**config.mk**
```make
export PLATFORM = asap7
export DESIGN_NAME = hazard_stall_unit
export DESIGN_NICKNAME = d
export VERILOG_FILES = /design/src/rtl/hazard_stall_unit_pkg.sv /design/src/rtl/hazard_stall_unit_detect.sv /design/src/rtl/hazard_stall_unit.sv
export SDC_FILE = /design/constraint.sdc
export NUM_CORES = 1
export LEC_CHECK = 0
export ABC_AREA = 1
export BUFFER_PORTS_ARGS = -buffer_cell BUFx2_ASAP7_75t_R
export CAP_MARGIN = 20
export CORE_MARGIN = 2.5
export CORE_UTILIZATION = 30
export CORNER = WC
export CTS_CLUSTER_DIAMETER = 15
export DETAILED_ROUTE_END_ITERATION = 8
export PLACE_DENSITY_LB_ADDON = 0.2
export SLEW_MARGIN = 20
export SYNTH_ARGS = -nofsm -noshare
export SYNTH_HDL_FRONTEND = slang
export SYNTH_SLANG_ARGS = --single-unit
```
**constraint.sdc**
```tcl
# times in ps, capacitances in fF
create_clock -name clock -period 640 [get_ports clock]
set_input_delay 32 -clock clock [delete_from_list [all_inputs] [get_ports clock]]
set_output_delay 32 -clock clock [all_outputs]
set_load 1 [all_outputs]
```
**src/rtl/hazard_stall_unit_pkg.sv**
```systemverilog
// Shared constants and state encoding for the hazard stall unit.
// Register 0 is hardwired to zero and never creates a dependency.
package hazard_stall_unit_pkg;

  localparam int REG_ADDR_W = 5;
  localparam logic [REG_ADDR_W-1:0] ZERO_REG = '0;

  typedef enum logic {
    ST_RUN   = 1'b0,
    ST_STALL = 1'b1
  } state_e;

endpackage

```
**src/rtl/hazard_stall_unit_detect.sv**
```systemverilog
// Combinational hazard classifier: reports how many stall cycles the ID
// instruction needs (0, 1 or 2) given the EX and MEM stage occupants.
module hazard_detect
  import hazard_stall_unit_pkg::*;
#(
  parameter int REG_ADDR_W_P = REG_ADDR_W
) (
  input  logic [REG_ADDR_W_P-1:0] id_rs_i,
  input  logic [REG_ADDR_W_P-1:0] id_rt_i,
  input  logic                    id_uses_rs_i,
  input  logic                    id_uses_rt_i,
  input  logic                    id_is_branch_i,
  input  logic                    ex_mem_read_i,
  input  logic                    ex_reg_write_i,
  input  logic [REG_ADDR_W_P-1:0] ex_rd_i,
  input  logic                    mem_mem_read_i,
  input  logic [REG_ADDR_W_P-1:0] mem_rd_i,
  output logic [1:0]              need_o
);

  logic matchEx;
  logic matchMem;

  assign matchEx  = (ex_rd_i != REG_ADDR_W_P'(ZERO_REG)) &&
                    ((id_uses_rs_i && (ex_rd_i == id_rs_i)) ||
                     (id_uses_rt_i && (ex_rd_i == id_rt_i)));
  assign matchMem = (mem_rd_i != REG_ADDR_W_P'(ZERO_REG)) &&
                    ((id_uses_rs_i && (mem_rd_i == id_rs_i)) ||
                     (id_uses_rt_i && (mem_rd_i == id_rt_i)));

  // Branches compare in ID, so they cannot use EX forwarding; a load feeding
  // a branch has to wait for the data to come all the way out of MEM.
  always_comb begin
    need_o = 2'd0;
    if (id_is_branch_i && ex_mem_read_i && matchEx) begin
      need_o = 2'd2;
    end else if (id_is_branch_i && ex_reg_write_i && matchEx) begin
      need_o = 2'd1;
    end else if (id_is_branch_i && mem_mem_read_i && matchMem) begin
      need_o = 2'd1;
    end else if (ex_mem_read_i && matchEx) begin
      need_o = 2'd1;
    end
  end

endmodule

```
**src/rtl/hazard_stall_unit.sv**
```systemverilog
// Front-end stall controller: turns detected hazards into PC / IF/ID / ID/EX
// controls and holds multi-cycle stalls in a small RUN/STALL FSM.
module hazard_stall_unit
  import hazard_stall_unit_pkg::*;
#(
  parameter int REG_ADDR_W_P = REG_ADDR_W,
  parameter int CNT_W        = 16
) (
  input  logic                    clock,
  input  logic                    reset,
  input  logic                    enable,
  input  logic [REG_ADDR_W_P-1:0] id_rs,
  input  logic [REG_ADDR_W_P-1:0] id_rt,
  input  logic                    id_uses_rs,
  input  logic                    id_uses_rt,
  input  logic                    id_is_branch,
  input  logic                    ex_mem_read,
  input  logic                    ex_reg_write,
  input  logic [REG_ADDR_W_P-1:0] ex_rd,
  input  logic                    mem_mem_read,
  input  logic [REG_ADDR_W_P-1:0] mem_rd,
  input  logic                    ex_busy,
  output logic                    PC_write,
  output logic                    IFID_write,
  output logic                    IDEX_write,
  output logic                    IDEX_bubble,
  output logic [CNT_W-1:0]        stall_count
);

  state_e            state_q, state_d;
  logic [1:0]        rem_q, rem_d;
  logic [CNT_W-1:0]  cnt_q, cnt_d;
  logic [1:0]        need;
  logic              stall;

  hazard_detect #(.REG_ADDR_W_P(REG_ADDR_W_P)) u_detect (
    .id_rs_i        (id_rs),
    .id_rt_i        (id_rt),
    .id_uses_rs_i   (id_uses_rs),
    .id_uses_rt_i   (id_uses_rt),
    .id_is_branch_i (id_is_branch),
    .ex_mem_read_i  (ex_mem_read),
    .ex_reg_write_i (ex_reg_write),
    .ex_rd_i        (ex_rd),
    .mem_mem_read_i (mem_mem_read),
    .mem_rd_i       (mem_rd),
    .need_o         (need)
  );

  // Priority chain: reset, pipeline freeze, EX busy, then the hazard FSM.
  // Outputs are Mealy so a hazard seen in RUN stalls in the same cycle.
  always_comb begin
    state_d     = state_q;
    rem_d       = rem_q;
    cnt_d       = cnt_q;
    stall       = 1'b0;
    PC_write    = 1'b0;
    IFID_write  = 1'b0;
    IDEX_write  = 1'b0;
    IDEX_bubble = 1'b0;
    if (reset) begin
      IDEX_bubble = 1'b1;
    end else if (enable && !ex_busy) begin
      if (state_q == ST_STALL) begin
        stall = 1'b1;
        rem_d = rem_q - 2'd1;
        if (rem_q == 2'd1) begin
          state_d = ST_RUN;
        end
      end else if (need != 2'd0) begin
        stall = 1'b1;
        if (need == 2'd2) begin
          state_d = ST_STALL;
          rem_d   = 2'd1;
        end
      end
      PC_write    = !stall;
      IFID_write  = !stall;
      IDEX_write  = 1'b1;
      IDEX_bubble = stall;
      if (stall && (cnt_q != {CNT_W{1'b1}})) begin
        cnt_d = cnt_q + CNT_W'(1);
      end
    end
  end

  // Falling edge, matching the PC register this unit gates.
  always_ff @(negedge clock) begin
    if (reset) begin
      state_q <= ST_RUN;
      rem_q   <= 2'd0;
      cnt_q   <= '0;
    end else begin
      state_q <= state_d;
      rem_q   <= rem_d;
      cnt_q   <= cnt_d;
    end
  end

  assign stall_count = cnt_q;

endmodule

```
==> summary.md, run 1 <==
| Metric | Value |
|---|---|
| Share of cells above drive strength 1 | `52.92%` |
| WL M4 | `82 um` |
| Pin count of the biggest net entering global routing | `12` |
| Max Fanout on Critical Path | `3` |
| Boundary Pins | `50` |
| H-tree lvl count | `1` |
| Critical Path RT | `~610 ps` |
| Largest delay share family, worst path | `flip-flops` |
| Sequential area share after synthesis | `21.36%` |
| Slowest CP cell | `DFFLQNx1` |
| Dominant synthesized flop cell | `DFFLQNx1` |
| M3 routed WL | `about 250 um` |
| CP Cell Sequence | `NAND2x1 > OAI21x1 > BUFx3 > NAND2x1 > BUFx3` |
| DRT iter0 DRCs | `15` |
| Cell variety after synth | `25` |
| Clk buf depth | `2` |
| Most frequent cells in the layout | `47 x BUFx2, 28 x INVx1, 23 x NOR2x1` |
| CTS tree | `built` |
| Failing checks | `setup timing` |
| Pre-CTS WS | `-59.54 ps` |
| First-pass DRT Iterations | `2` |
| Critical path endpoint category | `primary output` |
| Pleak | `slightly below 0.5 uW` |
| Tightest Pin Transition | `about 180 ps` |
| Chip width | `14.30 um` |
| Nets@finish | `322` |
| Row cnt | `33` |
| Final ANT Viol Nets | `0` |
| Async set or reset register ratio after synthesis | `0%` |
| Worst skew pair latency | `73 ps` |
| Die Height | `14.30 um` |
| Synth area leader | `DFFLQNx1` |
| Die area | `204.4 um2` |
| Vias in the first global route | `1874` |
| Setup Skew | `around 4.7 ps` |
| Root Buffer | `BUFx2` |
| VDD IR max | `0.0004530 V` |
| First-pass GRT wire length | `904 um` |
| Port bufs | `49` |
| Register area | `5.540 um2` |
| Mapped Avg Cell Area | `0.1190 um2` |
| WS Path Type | `reg2out` |
| Largest cells by area after synthesis | `DFFLQNx1 21%, XOR2x2 12%, NAND2x1 11%` |
| Overall global routing resource usage | `3.386%` |
| Routability Congestion | `about 0.5` |
| Status | `complete, but fails checks` |
| Buf+Inv Stages, Crit Path | `2` |
| Total Power | `60.06 uW` |
| Wire length per cell | `1.599 um` |
| M2 Routed Length | `210 um` |
| Area taken by multi-input logic gates | `19.30 um2` |
| Unrepaired setup endpoints after global routing | `true` |
| Top-area cell type share of the netlist area | `around a fifth` |
| Mapped Nets | `248` |
| CTS Buf Count | `3` |
| HP Class | `reg2reg` |
| Startpoint types | `flop` |
| Flops & latches, synth | `19` |
| Endpoints failing setup | `5` |
| Synthesized area | `25.94 um2` |
| Max Slew Vio Count | `0` |
| Antenna fix cells | `0` |
| Max-slew headroom | `44.91%` |
| Routed WL | `about 570 um` |
| Fin util | `43.54%` |
| Core area | `82.27 um2` |
| Yosys warnings | `1` |
| Routed via count | `1839` |
| Number of max-cap violations | `0` |
| Commonest non-fill, non-tap cell in the layout | `BUFx2` |
| Finished Cell Area | `35.82 um2` |
| Area after DPL | `32.40 um2` |
| Synthesized instance count | `218` |
| Final hold violations | `0` |
| Critical path data arrival time | `629 ps` |
| Remaining Overflow, GRT | `0` |
| Fill cells | `450` |
| Final setup margin | `-20.74 ps` |
| Largest stage delay on the critical path | `110 ps` |
| Routed vias/inst | `5.151` |
| Clock sink count | `19` |
| Residual DRC | `0` |
| Clock transition at path regs | `about 43 ps` |
| Final HPWL DP | `487.7 um` |
| Starting Density | `31.53%` |
| Syn-to-layout area delta | `38.11%` |
| Power per cell area | `1677 nW/um2` |
-- report_power, final --
part           switching, uW  internal, uW  total (uW)  leakage (uW)
registers             0.0856          27.4        27.6        0.0475
clock network           9.24          4.96        14.2       0.00377
logic                   7.85          10.0        18.3         0.429
total                   17.2          42.4        60.1         0.481
-- state kept, by name (all words and copies together) (netlist names) --
signal,count
state_q,1
rem_q,2
stall_count,16
-- per-stage QoR --
step,hold slack [ps],instances,TNS [ps]
3_3_place_gp,121.4,345,-992.9
2_1_floorplan,88.29,218,-407.5
3_5_place_dp,122.4,345,-1048
4_1_cts,120.4,350,-69.25
5_1_grt,124.9,357,-242.0
6_report,118.0,357,-60.18
-- Yosys cell counts (2+ instances only) --
cell and number:
NOR3x2 2, AND3x1 4, NOR3x1 4, NOR2x1 24
BUFx2 2, NAND2x1 34, AND2x2 10, XNOR2x2 7
AOI21x1 19, BUFx6f 2, AO21x1 5, DFFLQNx1 19
AOI22x1 2, XOR2x2 19, OA21x2 5, OAI21x1 12
NAND3x2 2, INVx1 31, INVx2 7, NAND3x1 3
-- path summary, 6_finish.rpt --
check | start | to | slack (ps) | cells after the start
worst max-delay path | state_q$_SDFFE_NP0P_ | IDEX_bubble | -21 | 5
worst min-delay path | stall_count[11]$_SDFFE_NP0P_ | stall_count[11]$_SDFFE_NP0P_ | 118 | 3
worst max register to register | stall_count[0]$_SDFFE_NP0P_ | stall_count[11]$_SDFFE_NP0P_ | 149 | 11
worst min register to register | stall_count[11]$_SDFFE_NP0P_ | stall_count[11]$_SDFFE_NP0P_ | 118 | 3
-- cell type report --
class	count	area share [%]
Clock buffer	4	0.8140
Multi-Input combinational cell	157	53.89
Timing Repair Buffer	73	19.41
Tap cell	66	5.372
Inverter	38	5.047
Sequential cell	19	15.47
-- per-layer routing --
layer / vias up / track usage (%) / share of wire, %
M1: 817 / - / -
M2: 930 / 6.636 / 37
M3: 71 / 5.980 / 44
M4: 21 / 2.711 / 14
M5: 0 / 1.370 / 4.4
M6: 0 / 0 / 0
M7: - / 0 / 0
-- kinds of logic (layout without fill, tap and decap cells) --
family                    count (synthesis)  count (layout)  share of synthesized area (%)
and+or+nand+nor                          88              88                          35.36
DFF                                      19              19                          21.36
xor gates and xnor gates                 26              26                          16.08
buffers and inverters                    42             115                          8.488
AOI/OAI and AO/OA                        43              43                          18.72
-- worst register-to-register path: cells and delay by family, from the launching register on --
family,cells,stage delay [ps]
simple gates,7,245
buf+inv,2,94
flops,1,88
compound gates,2,45
-- what timing repair did --
action / in CTS / in global routing
setup buffers: 2 / 5
endpoints found under the setup margin: 3 / 19
hold buffers: 0 / 0
cloned: 0 / 2
pin swaps: 4 / 42
resized for setup: 4 / 68
hold endpoints to repair: 0 / 0
Note: power is estimated with default switching activity, not from simulation.
==> inputs of run 2 (changes only) <==
- ABC_AREA: 1 -> default
==> summary.md, run 2 <==
| Metric | Value |
|---|---|
| Setup_tns | `-729.1 ps` |
| Compound-Gate Fraction of Synth Area | `19.28%` |
| Routed WL | `a little over 500 um` |
| Most frequent cells in the layout | `58 x BUFx2, 22 x INVx1, 19 x XNOR2x2, 19 x DFFLQNx1, 13 x BUFx6f` |
| Row cnt | `29` |
| Mapped Nets | `191` |
| Core area | `approximately 63 um2` |
| Synthesized area | `19.74 um2` |
| Routability Congestion | `0.5181` |
| Share of cells above drive strength 1 | `57.92%` |
| Overall global routing resource usage | `3.568%` |
| Yosys warnings | `1` |
| Area after DPL | `26.58 um2` |
| Cell with the most instances after synthesis | `INVx1` |
| H-tree lvl count | `1` |
| First-pass GRT wire length | `804 um` |
| Clk buf depth | `2` |
| Top cell by count, worst path | `BUFx3` |
| Internal Power | `46.58 uW` |
| Setup Skew | `5.538 ps` |
| Buf+Inv Stages, Crit Path | `4` |
| CP Cell Sequence | `INVx2 > AOI21x1 > BUFx3 > AO21x1 > BUFx3 > NAND2x1 > BUFx3` |
| Commonest non-fill, non-tap cell in the layout | `BUFx2` |
| Synthesized instance count | `161` |
| Top-area cell type share of the netlist area | `28.06%` |
| Final hold violations | `0` |
| Slowest CP cell | `DFFLQNx1` |
| Max Slew Vio Count | `0` |
| Synth area leader | `DFFLQNx1` |
| Sw power | `14.00 uW` |
| Combinational power share | `25.6%` |
| Max-slew headroom | `approximately 44%` |
| Largest cells by area after synthesis | `DFFLQNx1 28%, XNOR2x2 15%, AO21x1 5.3%` |
| HP Class | `reg2reg` |
| Clock Power Share | `approximately 30%` |
| Sequential area share after synthesis | `28.06%` |
| Final Non-Filler Cells | `between 200 and 300` |
| Finished Cell Area | `between 20 and 30 um2` |
| Worst skew pair latency | `72 ps` |
| Status | `complete, but fails checks` |
| Pleak | `between 0.4 and 0.5 uW` |
| Cell variety after synth | `28` |
| Syn-to-layout area delta | `49.93%` |
| Mapped Avg Cell Area | `0.1226 um2` |
| Critical path data arrival time | `about 680 ps` |
| Fin util | `46.98%` |
| Final setup margin | `-72.75 ps` |
| Async set or reset register ratio after synthesis | `0%` |
| CTS Buf Count | `3` |
| Chip width | `13.11 um` |
| Pin count of the biggest net entering global routing | `17` |
| Tightest Pin Transition | `178.2 ps` |
| Max reg flops | `16` |
| Final ANT Viol Nets | `0` |
| Endpoints failing setup | `19` |
| Clock sink count | `19` |
| CTS tree | `built` |
| Remaining Overflow, GRT | `0` |
| Final HPWL DP | `~430 um` |
| Clock transition at path regs | `between 40 and 50 ps` |
| Max Fanout on Critical Path | `2` |
| Power share of the sequential group | `between 40% and 50%` |
| Port bufs | `49` |
| Power per cell area | `2061 nW/um2` |
| Flops & latches, synth | `19` |
| DRT iter0 DRCs | `51` |
| Post-synthesis simple-gate area fraction | `27.62%` |
| Starting Density | `about a third` |
| Post-synth top cells | `23 x INVx1, 19 x DFFLQNx1, 19 x XNOR2x2` |
| Fraction of the mapped netlist area in adder cells | `0%` |
| First-pass DRT Iterations | `2` |
| Hold_buf cts | `0` |
| Number of max-cap violations | `0` |
| Dpl cells | `285` |
| Boundary Pins | `50` |
| Startpoint types | `flop` |
| Wire length per cell | `approximately 1.7 um` |
| Nets@finish | `271` |
| Routed vias/inst | `5.470` |
| Vias in the first global route | `1622` |
| Largest delay share family, worst path | `buffers and inverters` |
| Total Power | `61.00 uW` |
| Unrepaired setup endpoints after global routing | `true` |
| VDD IR max | `0.0005193 V` |
| Largest stage delay on the critical path | `between 100 and 150 ps` |
| Failing checks | `setup timing` |
| Residual DRC | `0` |
| XOR/XNOR Fraction of Synth Area | `16.25%` |
| Dominant synthesized flop cell | `DFFLQNx1` |
| Critical path endpoint category | `primary output` |
| Die Height | `13.11 um` |
| Root Buffer | `BUFx2` |
| Sw Share | `between 20% and 30%` |
| Antenna fix cells | `0` |
| WS Path Type | `reg2out` |
| Routed via count | `1630` |
| Die area | `171.9 um2` |
| Critical Path RT | `608 ps` |
| Main combinational cell family by area after synthesis | `simple AND/OR/NAND/NOR gates` |
-- run 2: cell types whose count changed in the layout (fill, tap and decap cells not counted), sizes merged, moves of 5 or more --
cell / change
OA211: +5
AND4: +5
INV: -15
BUF: +9
NOR3: -6
AND3: +7
NOR2: -19
OR3: +7
AOI21: -13
OAI21: -9
XNOR2: +12
NAND2: -26
AO21: +7
XOR2: -18
-- run 2: layer usage --
metal | track usage [%] | vias up | wire length (um)
M5 | 2.431 | 0 | 50
M4 | 1.914 | 28 | 45
M1 | - | 704 | -
M6 | 0 | 0 | 0
M7 | 0 | - | 0
M3 | 6.422 | 61 | 219
M2 | 6.826 | 837 | 189
-- run 2: through the flow --
| stage | worst slack (ps) | hold slack (ps) |
|---|---|---|
| floorplan | -95.95 | 86.25 |
| global placement | -109.7 | 97.21 |
| detailed placement | -113.9 | 98.10 |
| CTS | -79.39 | 95.62 |
| global route | -86.89 | 100.9 |
| finish | -72.75 | 95.42 |
-- run 2: worst register-to-register path: cells and delay by family, from the launching register on --
| family | cells | stage delay, ps |
|---|---|---|
| AO/OA/AOI/OAI | 3 | 118 |
| buffers and inverters | 1 | 43 |
| flip-flops | 1 | 122 |
| AND/OR/NAND/NOR | 4 | 278 |
-- run 2: cell type report --
cell class | instances | area, um2
clock buffers | 4 | 0.4228
well taps | 58 | 1.691
inverters | 23 | 1.021
multi-input cells | 112 | 12.92
fillers | 364 | 33.40
repair buffers | 82 | 8.004
flip-flops and latches | 19 | 5.540
-- run 2: power groups by stage --
stage | registers, uW | logic (uW) | clock network (uW)
6_report | 27.4 | 15.6 | 18.0
5_1_grt | 27.4 | 16.2 | 19.1
4_1_cts | 27.4 | 15.6 | 18.5
3_5_place_dp | 28.5 | 13.1 | 0
3_3_place_gp | 28.5 | 13.1 | 0
2_1_floorplan | 28.5 | 7.19 | 0
-- run 2: logic make-up (layout without fill, tap and decap cells) --
| kind of cell | Yosys count | after routing |
|---|---|---|
| compound gates | 34 | 34 |
| flops | 19 | 19 |
| simple gates | 58 | 58 |
| xor+xnor | 20 | 20 |
| buf+inv | 30 | 109 |
-- run 2: final timing paths --
check	from	endpoint	slack [ps]	cells after the start
worst max-delay path	state_q$_SDFFE_NP0P_	IDEX_bubble	-73	7
worst min-delay path	stall_count[11]$_SDFFE_NP0P_	stall_count[11]$_SDFFE_NP0P_	95	1
worst max register to register	stall_count[0]$_SDFFE_NP0P_	stall_count[7]$_SDFFE_NP0P_	62	8
worst min register to register	stall_count[11]$_SDFFE_NP0P_	stall_count[11]$_SDFFE_NP0P_	95	1
-- run 2: what timing repair did --
action,4_1_cts,5_1_grt
pin swaps,19,9
resized for setup,47,3
endpoints found under the setup margin,19,19
endpoints found under the hold margin,0,0
setup buffers,7,3
